**src/rtl/fifo_burst_reader.sv**
```systemverilog
// Read-side burst engine: drains a programmed number of words from a synchronous FIFO
// read port and presents them on a valid/ready stream through a 2-entry skid buffer.
module fifo_burst_reader #(
  parameter int unsigned DATA_WIDTH = 8,
  parameter int unsigned BURST_MAX  = 16,
  localparam int unsigned CNT_W     = $clog2(BURST_MAX + 1)
) (
  input  logic                  CLK,
  input  logic                  RESET,
  input  logic                  start,
  input  logic [CNT_W-1:0]      burst_len,
  input  logic                  abort,
  input  logic                  fifo_empty,
  input  logic                  fifo_error,
  input  logic [DATA_WIDTH-1:0] fifo_rd_data,
  output logic                  fifo_rd_en,
  output logic                  m_valid,
  output logic [DATA_WIDTH-1:0] m_data,
  output logic                  m_last,
  input  logic                  m_ready,
  output logic                  busy,
  output logic                  done,
  output logic                  err,
  output logic [CNT_W-1:0]      words_out
);

  localparam logic [CNT_W-1:0] LenMax = CNT_W'(BURST_MAX);

  typedef enum logic [1:0] {StIdle, StRead, StDrain} state_e;

  state_e                         state_q, state_d;
  logic [CNT_W-1:0]               len_q, len_d;
  logic [CNT_W-1:0]               issued_q, issued_d;
  logic [CNT_W-1:0]               words_q, words_d;
  logic                           err_q, err_d;
  logic                           done_q, done_d;
  logic [1:0]                     occ_q, occ_d;
  logic [1:0][DATA_WIDTH-1:0]     data_q, data_d;  // index 0 is the head entry
  logic [1:0]                     last_q, last_d;

  logic       rd_en;
  logic       hs;
  logic       len_ok;
  logic       start_ok;
  logic       rd_is_last;
  logic [1:0] occ_pop;

  assign len_ok     = (burst_len != '0) && (burst_len <= LenMax);
  assign start_ok   = start && !abort && (state_q == StIdle) && len_ok;
  assign hs         = (occ_q != 2'd0) && m_ready;
  assign rd_is_last = ((issued_q + CNT_W'(1'b1)) == len_q);
  assign occ_pop    = occ_q - {1'b0, hs};

  // State register.
  always_ff @(posedge CLK or posedge RESET) begin
    if (RESET) state_q <= StIdle;
    else       state_q <= state_d;
  end

  // Next-state logic; abort overrides every transition.
  always_comb begin
    state_d = state_q;
    unique case (state_q)
      StIdle:  if (start_ok) state_d = StRead;
      StRead:  if (rd_en && rd_is_last) state_d = StDrain;
      StDrain: if (occ_d == 2'd0) state_d = StIdle;
      default: state_d = StIdle;
    endcase
    if (abort) state_d = StIdle;
  end

  // Outputs; the read strobe is gated by abort so no word is lost from the FIFO.
  always_comb begin
    rd_en      = (state_q == StRead) && (issued_q < len_q) && !fifo_empty &&
                 (occ_q < 2'd2) && !abort;
    fifo_rd_en = rd_en;
    m_valid    = (occ_q != 2'd0);
    m_data     = data_q[0];
    m_last     = last_q[0] && (occ_q != 2'd0);
    busy       = (state_q != StIdle);
    done       = done_q;
    err        = err_q;
    words_out  = words_q;
  end

  // Datapath next-state: counters, sticky error and skid buffer.
  always_comb begin
    len_d    = len_q;
    issued_d = issued_q;
    words_d  = words_q;
    err_d    = err_q;
    data_d   = data_q;
    last_d   = last_q;
    done_d   = hs && last_q[0] && !abort;

    if (start_ok) begin
      len_d    = burst_len;
      issued_d = '0;
      words_d  = '0;
      err_d    = 1'b0;
    end else if (start && !abort) begin
      // Illegal length or start while a burst is running.
      err_d = 1'b1;
    end

    if (rd_en) begin
      issued_d = issued_q + CNT_W'(1'b1);
      if (fifo_error) err_d = 1'b1;
    end

    if (hs && !abort && (words_q < len_q)) words_d = words_q + CNT_W'(1'b1);

    // Pop shifts the tail into the head; a push lands in the first free slot after the pop.
    if (hs) begin
      data_d[0] = data_q[1];
      last_d[0] = last_q[1];
    end
    if (rd_en) begin
      if (occ_pop == 2'd0) begin
        data_d[0] = fifo_rd_data;
        last_d[0] = rd_is_last;
      end else begin
        data_d[1] = fifo_rd_data;
        last_d[1] = rd_is_last;
      end
    end
    occ_d = occ_pop + {1'b0, rd_en};
    if (abort) occ_d = 2'd0;
  end

  // Datapath registers.
  always_ff @(posedge CLK or posedge RESET) begin
    if (RESET) begin
      len_q    <= '0;
      issued_q <= '0;
      words_q  <= '0;
      err_q    <= 1'b0;
      done_q   <= 1'b0;
      occ_q    <= 2'd0;
      data_q   <= '0;
      last_q   <= '0;
    end else begin
      len_q    <= len_d;
      issued_q <= issued_d;
      words_q  <= words_d;
      err_q    <= err_d;
      done_q   <= done_d;
      occ_q    <= occ_d;
      data_q   <= data_d;
      last_q   <= last_d;
    end
  end

endmodule

```
**config.mk**
```make
export PLATFORM = asap7
export DESIGN_NAME = fifo_burst_reader
export DESIGN_NICKNAME = d
export VERILOG_FILES = /design/src/rtl/fifo_burst_reader.sv
export SDC_FILE = /design/constraint.sdc
export NUM_CORES = 1
export LEC_CHECK = 0
export BUFFER_PORTS_ARGS = -buffer_cell BUFx4_ASAP7_75t_R
export CORE_ASPECT_RATIO = 0.9
export CORE_MARGIN = 2.5
export CORE_UTILIZATION = 50
export CORNER = WC
export CTS_BUF_LIST = BUFx4_ASAP7_75t_R
export CTS_CLUSTER_DIAMETER = 25
export DETAILED_ROUTE_END_ITERATION = 16
export GPL_ROUTABILITY_DRIVEN = 1
export PLACE_DENSITY = 0.73
export SYNTH_ARGS = -nofsm -noshare
export SYNTH_HDL_FRONTEND = slang
export SYNTH_SLANG_ARGS = --single-unit
```
**constraint.sdc**
```tcl
# times in ps, capacitances in fF
create_clock -name CLK -period 580 [get_ports CLK]
set_clock_uncertainty 5 [all_clocks]
set_input_delay 58 -clock CLK [delete_from_list [all_inputs] [get_ports CLK]]
set_output_delay 58 -clock CLK [all_outputs]
set_load 1 [all_outputs]
```
==> results by group, run 1 <==
Yosys
  – Synth async-reset ratio: 100.0%
  – Sequential area share after synthesis: 43.06%
  – Syn Area/Cell: 0.1413 µm²
  – YS warnings: 1
  – Largest area contributor in the netlist: DFFASRHQNx1
  – Area contributors post-synth: DFFASRHQNx1, OA21x2, AO21x1, NAND2x1, INVx1
  – Syn Inst Count: 243
  – Ys flop type: DFFASRHQNx1
  – Post-Syn Area: 34.34 µm²
  – Number of synthesized register bits: 39
  – Count leader, synth: DFFASRHQNx1
  – Top cell type's share of synthesized area: 43.06%
  – Commonest cells in the netlist: DFFASRHQNx1, INVx1, OA21x2, AO21x1, NAND2x1
  – Post-synth cell types: 39

GRT
  – Global route overflow: 0
  – First-pass GRT wire length: 1.075 mm
  – All-Layer GR Usage: 4.598%
  – Largest net degree at the start of global routing: 40
  – Number of global-route vias before repair: 2109

Setup path
  – Worst Path Arrival: 470 ps
  – Worst Setup Start Kind: flip-flop
  – Crit path kind: flip-flop to primary output
  – Crit-path max FO: 6
  – CP endpoint kind: primary output
  – Data required, critical path: 517 ps

Detailed routing
  – Total number of vias: 2283
  – Routed WL: 658 µm
  – Via density: 6.255
  – ANT nets after route: 0
  – First DRT Iteration DRCs: 95
  – DR DRC count: 0
  – Detail-routed net length per standard cell: 1.803 µm
  – 1st-pass router iterations: 3

Clocking
  – Clock slew at reported path FFs: 36 ps
  – Htree depth: 2
  – Number of CTS-inserted buffers: 5
  – Clock Latency Late Sink: 82 ps
  – Clk sinks: 39
  – Clock Path Buffers: 2
  – Root buffer cell: BUFx4
  – CTS tree: done

Finish
  – Number of antenna diodes: 0
  – Nets: 328
  – FF+latch area: 14.78 µm²
  – Layout fillers: 393
  – Non-Filler Instances: 365
  – Area Growth Syn to Fin: 18.39%
  – Util after Layout: 61.85%
  – Share of layout cells above drive strength 1: 37.22%
  – Multi-input gate area: 16.13 µm²

Timing
  – Final Setup Violations: 0
  – Period utilisation layout: 91.98%
  – Setup TNS Final: 0 ps
  – Fmax: 1874 MHz
  – Fin crit period: 533.5 ps
  – Max-slew headroom: 18.06%
  – Slew Limit Fails: 0
  – Least-Margin Pin Slew: 262.2 ps
  – Final hold vios: 0
  – RSZ-0062 raised after global routing: no
  – Worst hold margin: 10.69 ps

Placement
  – Placed insts: 356
  – # port buffers: 38
  – DPL Wire Length: 503.6 µm
  – Final GP Congestion: 0.5555

Outcome
  – Status: complete, no violations

Run
  – Max Cap Viol: 0

Floorplanning
  – Boundary pin count: 39
  – DIE WIDTH: 13.74 µm
  – # rows: 28
  – Die Ht: 12.86 µm
  – Core Area: 65.73 µm²
  – Area of the die: 176.7 µm²
  – Initial core utilization: 52.24%

Power
  – Power per cell area: 4345 nW/µm²
  – Worst VDD drop: 1371 µV
  – LEAKAGE: 431.1 nW

Hold path
  – Worst min path class: primary input to flip-flop
==> final timing paths <==
kind	from	end	slack (ps)	cells after the start
max	len_q[3]	fifo_rd_en	47	6
min	fifo_rd_data[3]	m_data[3]	11	2
max reg2reg	len_q[3]	m_data[2]	117	6
min reg2reg	last_q[1]	last_q[1]	100	2
max in group asynchronous	RESET	len_q[4]	465	2
min in group asynchronous	RESET	data_q[14]	41	2
==> critical path, cell delays in order (launching register included) <==
cell and delay [ps]:
DFFASRHQNx1 138, INVx2 38, OA222x2 59, AOI22x1 23, AO21x2 61, INVx2 28, BUFx4 42
==> state kept, by name (all words and copies together), names as in the netlist <==
signal	cells
last_q	2
err	1
issued_q	5
len_q	5
words_out	5
state_q	2
occ_q	2
done	1
m_data	8
data_q	8
==> cells in the final DEF (no fill, tap or decap), types with 5 or more instances in the layout <==
master / instances
OA21x2: 23
AO22x1: 6
AOI211x1: 8
AOI21x1: 5
BUFx4: 43
DFFASRHQNx1: 39
OR2x2: 7
INVx2: 5
AND2x2: 15
NAND2x1: 18
TIEHIx1: 39
OR3x1: 7
INVx1: 33
AO21x1: 20
AND3x1: 5
==> routing by layer <==
metal  vias up  global-route usage (%)  routed length (µm)
M7           -                       0                   0
M3         111                   7.881                 290
M6           0                       0                   0
M1         891                       -                   -
M2        1256                   11.02                 280
M5           0                   1.908                  29
M4          25                   1.735                  58
==> power breakdown <==
group	internal (W)	total [W]	switching [W]
clock	0.0000136	0.0000348	0.0000212
combinational	0.0000396	0.0000658	0.0000258
sequential	0.0000650	0.0000760	0.0000109
total	0.000118	0.000177	0.0000580
==> through the flow <==
step | power, W | setup WS, ps | instance area (µm²)
2_1_floorplan | 0.0001314 | 140.7 | 36.00
3_3_place_gp | 0.0001430 | 126.2 | 39.86
3_5_place_dp | 0.0001437 | 121.6 | 39.86
4_1_cts | 0.0001777 | 46.75 | 40.65
5_1_grt | 0.0001844 | 31.63 | 40.65
6_report | 0.0001766 | 46.51 | 40.65
==> layout make-up <==
type	count	area share, %
timing repair buffer	39	9.720
sequential	39	36.37
tie	39	4.197
clock buffer	5	1.255
clock inverter	3	0.5022
inverter	37	4.268
tap	56	4.017
multi-input combinational	147	39.67
==> what timing repair did <==
action,4_1_cts,5_1_grt
hold buffers,1,0
hold endpoints to repair,2,0
resized for setup,0,0
setup buffers,0,0
==> cell families after synthesis <==
group / share of synthesized area [%]
AND/OR/NAND/NOR: 18.17
buffers and inverters: 9.851
XOR/XNOR: 2.845
AO/OA/AOI/OAI: 25.18
other: 0.1274
flip-flops: 43.06
adder cells (fa/ha/maj): 0.7643
No activity file was read; power rests on OpenSTA's default activity.
==> inputs of run 2 (changes only) <==
--- a/config.mk
+++ b/config.mk
@@ -5,7 +5,9 @@
 export SDC_FILE = /design/constraint.sdc
 export NUM_CORES = 1
 export LEC_CHECK = 0
+export ABC_AREA = 1
 export BUFFER_PORTS_ARGS = -buffer_cell BUFx4_ASAP7_75t_R
+export CAP_MARGIN = 15
 export CORE_ASPECT_RATIO = 0.9
 export CORE_MARGIN = 2.5
 export CORE_UTILIZATION = 50
@@ -14,7 +16,7 @@
 export CTS_CLUSTER_DIAMETER = 25
 export DETAILED_ROUTE_END_ITERATION = 16
 export GPL_ROUTABILITY_DRIVEN = 1
-export PLACE_DENSITY = 0.73
+export PLACE_DENSITY = 0.72
 export SYNTH_ARGS = -nofsm -noshare
 export SYNTH_HDL_FRONTEND = slang
 export SYNTH_SLANG_ARGS = --single-unit
==> run 2 against run 1 <==
  * Utilization grew 1.4 points
  * Largest cell class unchanged
  * Die area grew 11%
  * Largest power group is now combinational logic
  * Sequential power grew 2.8%
  * First-iteration DRC count shrank 11%
  * Global-route usage grew 0.20 points
  * Via count grew 21%
==> results by group, run 2 <==
Timing
  – Final hold vios: 0 (unchanged)
  – Worst hold margin: 10.79 ps (+0.09590 ps)
  – Least-Margin Pin Slew: 263.6 ps (+1.374 ps)
  – Max-slew headroom: 17.64% (-0.43 points)
  – RSZ-0062 raised after global routing: no
  – Fin crit period: 536.9 ps (+3.388 ps)
  – Final Setup Violations: 0 (unchanged)
  – Fmax: 1863 MHz (-0.63%)
  – Slew Limit Fails: 0 (unchanged)
  – Setup TNS Final: 0 ps (unchanged)
  – Period utilisation layout: 92.57% (+0.58 points)

Finish
  – Number of antenna diodes: 0 (unchanged)
  – Share of layout cells above drive strength 1: 25.87% (-11 points)
  – Design area: 48.17 µm² (+19%)
  – Nets: 421 (+28%)
  – Most frequent cells in the layout: INVx1, NAND2x1, BUFx4
  – Most common cell after layout, fill and taps aside: INVx1
  – Layout fillers: 452 (+15%)
  – Area Growth Syn to Fin: 19.02%

Power
  – Power per cell area: 4573 nW/µm² (+5.2%)
  – Worst VDD drop: 1641 µV (+20%)
  – LEAKAGE: 531.0 nW (+23%)

GRT
  – Global route overflow: 0 (unchanged)
  – First-pass GRT wire length: 1.234 mm (+15%)
  – All-Layer GR Usage: 4.802% (+0.20 points)
  – Number of global-route vias before repair: 2420 (+15%)
  – Largest net degree at the start of global routing: 40 (unchanged)

Clocking
  – Number of CTS-inserted buffers: 5 (unchanged)
  – Clk sinks: 39 (unchanged)
  – Clock Path Buffers: 2 (unchanged)
  – CTS tree: done
  – Clock slew at reported path FFs: 36 ps (about the same)
  – Htree depth: 2 (unchanged)
  – Clock Latency Late Sink: 81 ps (about the same)
  – Root buffer cell: BUFx4

Hold path
  – Worst min path class: primary input to flip-flop

Yosys
  – Commonest cells in the netlist: INVx1, NAND2x1, NOR2x1, DFFASRHQNx1, OAI21x1
  – Post-synth cell types: 29 (-26%)
  – YS warnings: 1 (unchanged)
  – Sequential area share after synthesis: 36.53% (-6.5 points)
  – Top cell type's share of synthesized area: 36.53% (-6.5 points)
  – Ys flop type: DFFASRHQNx1
  – Area contributors post-synth: DFFASRHQNx1, NAND2x1, NOR2x1, OAI21x1, INVx1
  – Largest area contributor in the netlist: DFFASRHQNx1
  – Post-Syn Area: 40.47 µm² (+18%)
  – Syn Inst Count: 319 (+31%)
  – Synth async-reset ratio: 100.0% (unchanged)
  – Count leader, synth: INVx1
  – Number of synthesized register bits: 39 (unchanged)
  – Syn Area/Cell: 0.1269 µm² (-10%)

Floorplanning
  – # rows: 30 (+7.1%)
  – DIE WIDTH: 14.48 µm (+5.4%)
  – Initial core utilization: 53.18% (+0.94 points)
  – Core Area: 76.11 µm² (+16%)
  – Area of the die: 196.0 µm² (+11%)
  – Die Ht: 13.54 µm (+5.2%)
  – Boundary pin count: 39 (unchanged)

Setup path
  – Crit path kind: flip-flop to primary output
  – Critical path's top delay family: buffers and inverters
  – Crit-path max FO: 7 (+1)
  – Crit-path max cell delay: 134 ps (-5 ps)
  – Data required, critical path: 517 ps (about the same)
  – Buf/Inv on CP: 4 (+1)
  – Worst Path Arrival: 474 ps (+3 ps)
  – Worst Setup Start Kind: flip-flop
  – CP endpoint kind: primary output
  – Cells along the critical path: INVx1 -> AO21x1 -> NOR2x1 -> OAI21x1 -> BUFx3 -> INVx2 -> BUFx4
  – Critical path's slowest cell: DFFASRHQNx1

Detailed routing
  – Via density: 5.961 (-4.7%)
  – Detail-routed net length per standard cell: 1.686 µm (-6.5%)
  – First DRT Iteration DRCs: 85 (-11%)
  – Routed WL: 779 µm (+18%)
  – ANT nets after route: 0 (unchanged)
  – 1st-pass router iterations: 4 (+1)
  – Total number of vias: 2754 (+21%)
  – DR DRC count: 0 (unchanged)

Placement
  – Final GP Congestion: 0.5535 (-0.36%)
  – # port buffers: 38 (unchanged)
  – DPL Wire Length: 612.5 µm (+22%)
  – Cell area after placement: 46.44 µm² (+16%)

Run
  – Max Cap Viol: 0 (unchanged)

Outcome
  – Status: complete, no violations
[run 2: path summary, 6_finish.rpt]
check	endpoint	start	cells past startpoint	slack [ps]
max in group asynchronous	len_q[0]	RESET	2	468
worst max-delay path	fifo_rd_en	issued_q[4]	7	43
worst min register to register	words_out[4]	words_out[4]	1	77
worst max register to register	m_data[2]	issued_q[4]	9	78
min in group asynchronous	m_data[4]	RESET	2	47
worst min-delay path	data_q[15]	fifo_rd_data[7]	2	11
[run 2: cell type report]
cell class	instances	area (µm²)	share of cell area, %
Multi-Input combinational cell	202	21.17	43.95
Tie cell	39	1.706	3.541
Inverter	56	2.610	5.418
Clock inverter	3	0.1895	0.3935
Sequential cell	39	14.78	30.69
Timing Repair Buffer	58	5.453	11.32
Clock buffer	5	0.5103	1.059
Tap cell	60	1.750	3.632
[run 2: where the power goes]
part | leakage, nW | switching [W] | internal (W)
Clock | 10.7 | 0.0000212 | 0.0000135
Sequential | 90.9 | 0.00000845 | 0.0000695
Combinational | 429 | 0.0000559 | 0.0000512
Total | 531 | 0.0000856 | 0.000134
[run 2: timing repair]
action                                  CTS  global route
setup buffers                             5             8
hold buffers                              0             0
endpoints found under the setup margin    1             1
gates resized for setup                   1             0
pin swaps                                 0             1
[run 2: kinds of logic (layout without fill, tap and decap cells)]
kind of cell / after synthesis / after routing / synth area share, %
and+or+nand+nor: 125 / 125 / 30.51
buffers and inverters: 77 / 122 / 11.06
AOI/OAI and AO/OA: 70 / 70 / 19.02
DFF: 39 / 39 / 36.53
xor gates and xnor gates: 7 / 7 / 2.774
other: 1 / 39 / 0.1081
[run 2: layer usage]
metal / vias up / track usage (%) / wire (µm)
M7: - / 0 / 0
M5: 0 / 1.245 / 23
M2: 1489 / 11.90 / 329
M6: 0 / 0 / 0
M4: 26 / 2.464 / 87
M1: 1111 / - / -
M3: 128 / 7.962 / 339
[run 2: stage by stage]
step           setup WS, ps  util [%]  power [W]  instances
5_1_grt               26.71     63.30  0.0002301        462
3_5_place_dp          75.07     61.02  0.0001815        441
6_report              43.12     63.30  0.0002203        462
4_1_cts               5.437     62.53  0.0002199        454
3_3_place_gp          82.63     61.02  0.0001806        441
2_1_floorplan         111.6         -  0.0001660        357
==> inputs of run 3 (changes only) <==
--- a/config.mk
+++ b/config.mk
@@ -9,7 +9,6 @@
 export BUFFER_PORTS_ARGS = -buffer_cell BUFx4_ASAP7_75t_R
 export CAP_MARGIN = 15
 export CORE_ASPECT_RATIO = 0.9
-export CORE_MARGIN = 2.5
 export CORE_UTILIZATION = 50
 export CORNER = WC
 export CTS_BUF_LIST = BUFx4_ASAP7_75t_R
==> run 3 against run 2 <==
  * Non-clock buffer count shrank 6
  * Clock power rose by 5%
  * Design area is 0.82% lower
  * Hold slack lost 2.0 ps
  * Fmax increased by 0.25%
==> results by group, run 3 (synthesized netlist as in run 2, its figures left out) <==
Placement
  – # port buffers: 38 (unchanged)
  – Final GP Congestion: 0.5741 (+3.7%)
  – DPL Wire Length: 575.3 µm (-6.1%)
  – Cell area after placement: 46.54 µm² (+0.22%)

Detailed routing
  – 1st-pass router iterations: 3 (-1)
  – ANT nets after route: 0 (unchanged)
  – Detail-routed net length per standard cell: 1.603 µm (-5.0%)
  – Total number of vias: 2763 (+0.33%)
  – DR DRC count: 0 (unchanged)
  – First DRT Iteration DRCs: 51 (-40%)
  – Via density: 6.033 (+1.2%)
  – Routed WL: 734 µm (-5.8%)

Floorplanning
  – Die Ht: 10.54 µm (-22%)
  – # rows: 31 (+3.3%)
  – Initial core utilization: 51.17% (-2.0 points)
  – Area of the die: 121.0 µm² (-38%)
  – Boundary pin count: 39 (unchanged)
  – DIE WIDTH: 11.48 µm (-21%)
  – Core Area: 79.10 µm² (+3.9%)

Timing
  – Period utilisation layout: 92.33% (-0.23 points)
  – Final Setup Violations: 0 (unchanged)
  – Least-Margin Pin Slew: 204.8 ps (-58.75 ps)
  – Fin crit period: 535.5 ps (-1.361 ps)
  – Fmax: 1867 MHz (+0.25%)
  – Max-slew headroom: 35.99% (+18 points)
  – Final hold vios: 0 (unchanged)
  – Setup TNS Final: 0 ps (unchanged)
  – Slew Limit Fails: 0 (unchanged)
  – RSZ-0062 raised after global routing: no

Finish
  – Layout fillers: 434 (-4.0%)
  – Area Growth Syn to Fin: 18.05%
  – Nets: 415 (-1.4%)
  – Design area: 47.78 µm² (-0.82%)
  – Most common cell after layout, fill and taps aside: INVx1
  – Most frequent cells in the layout: INVx1, NAND2x1, BUFx4
  – Share of layout cells above drive strength 1: 24.75% (-1.1 points)
  – Multi-input gate area: 21.17 µm² (unchanged)
  – Number of antenna diodes: 0 (unchanged)
  – FF+latch area: 14.78 µm² (unchanged)

GRT
  – Global route overflow: 0 (unchanged)
  – Largest net degree at the start of global routing: 31 (-23%)
  – M4 Use GR: 2.657% (+0.19 points)
  – Layer with the highest usage: M2
  – M2 GRT Util: 19.99% (+8.1 points)
  – M3 usage: 13.37% (+5.4 points)
  – All-Layer GR Usage: 7.775% (+3.0 points)
  – Number of global-route vias before repair: 2576 (+6.4%)
  – First-pass GRT wire length: 1.226 mm (-0.65%)

Hold path
  – Worst min path class: primary input to flip-flop
  – Hold wc startpoint: burst_len[1]

Outcome
  – Status: complete, no violations

Setup path
  – Crit. Startpoint: issued_q[4]
  – Crit path kind: flip-flop to primary output
  – Reg-to-Reg Start: issued_q[4]
  – Crit-path max FO: 10 (+3)
  – Worst Setup Start Kind: flip-flop
  – CP endpoint kind: primary output
  – Data required, critical path: 517 ps (about the same)
  – Worst Path Arrival: 473 ps (about the same)

Clocking
  – Clock slew at reported path FFs: 39 ps (+3 ps)
  – Clock Path Buffers: 2 (unchanged)
  – Htree depth: 2 (unchanged)
  – Clk sinks: 39 (unchanged)
  – Root buffer cell: BUFx4
  – Number of CTS-inserted buffers: 5 (unchanged)
  – CTS tree: done
  – Clock Latency Late Sink: 82 ps (about the same)

Run
  – Max Cap Viol: 0 (unchanged)

Power
  – Worst VDD drop: 1489 µV (-9.2%)
  – LEAKAGE: 522.8 nW (-1.5%)
  – Power per cell area: 4560 nW/µm² (-0.28%)
==> run 3: changes by cell type in the layout (fill, tap and decap cells not counted), sizes merged <==
cell and delta:
BUF -6
==> run 3: cell type report <==
| class | count | share of cell area [%] |
|---|---|---|
| Tie cell | 39 | 3.570 |
| Sequential cell | 39 | 30.94 |
| Tap cell | 62 | 3.784 |
| Clock buffer | 5 | 1.068 |
| Inverter | 56 | 5.462 |
| Clock inverter | 3 | 0.4883 |
| Timing Repair Buffer | 52 | 10.38 |
| Multi-Input combinational cell | 202 | 44.31 |
==> run 3: where the power goes <==
part	switching, W	leakage, nW	internal [W]
Sequential	0.00000925	90.9	0.0000695
Clock	0.0000224	11.8	0.0000140
Combinational	0.0000540	420	0.0000482
Total	0.0000856	523	0.000132
==> run 3: timing repair <==
item,CTS,global route
setup buffers,5,1
endpoints found under the setup margin,1,1
resized for setup,1,1
hold buffers,0,0
pin swaps,0,1
==> run 3: critical path, stage by stage, from the launching register on <==
cell and delay, ps:
DFFASRHQNx1 133, INVx1 53, AO21x1 42, NOR2x1 20, OAI21x1 19, BUFx4f 45
INVx2 28, BUFx4 47
==> run 3: metrics by stage <==
step	setup slack (ps)	std cells	hold WS [ps]	util [%]	total power (W)
after floorplan	111.6	357	63.60	-	0.0001660
after global placement	69.49	444	76.92	58.84	0.0001806
after detailed placement	60.04	444	77.94	58.84	0.0001814
after CTS	1.829	457	8.729	60.28	0.0002189
after global routing	25.81	458	6.149	60.41	0.0002267
final	44.48	458	8.795	60.41	0.0002179
==> run 3: routing by layer <==
metal | wire (µm) | up-vias | part of all wire, %
M6 | 0 | 0 | 0
M2 | 327 | 1502 | 45
M1 | - | 1099 | -
M3 | 313 | 137 | 43
M7 | 0 | - | 0
M4 | 71 | 25 | 9.7
M5 | 21 | 0 | 2.9
==> run 3: worst paths after layout <==
check	to	slack (ps)	cells past startpoint
setup / recovery	fifo_rd_en	44	7
hold / removal	len_q[1]	9	2
setup reg to reg	m_data[7]	61	9
hold reg to reg	words_out[4]	77	1
max in group asynchronous	len_q[3]	405	3
min in group asynchronous	m_data[5]	25	2
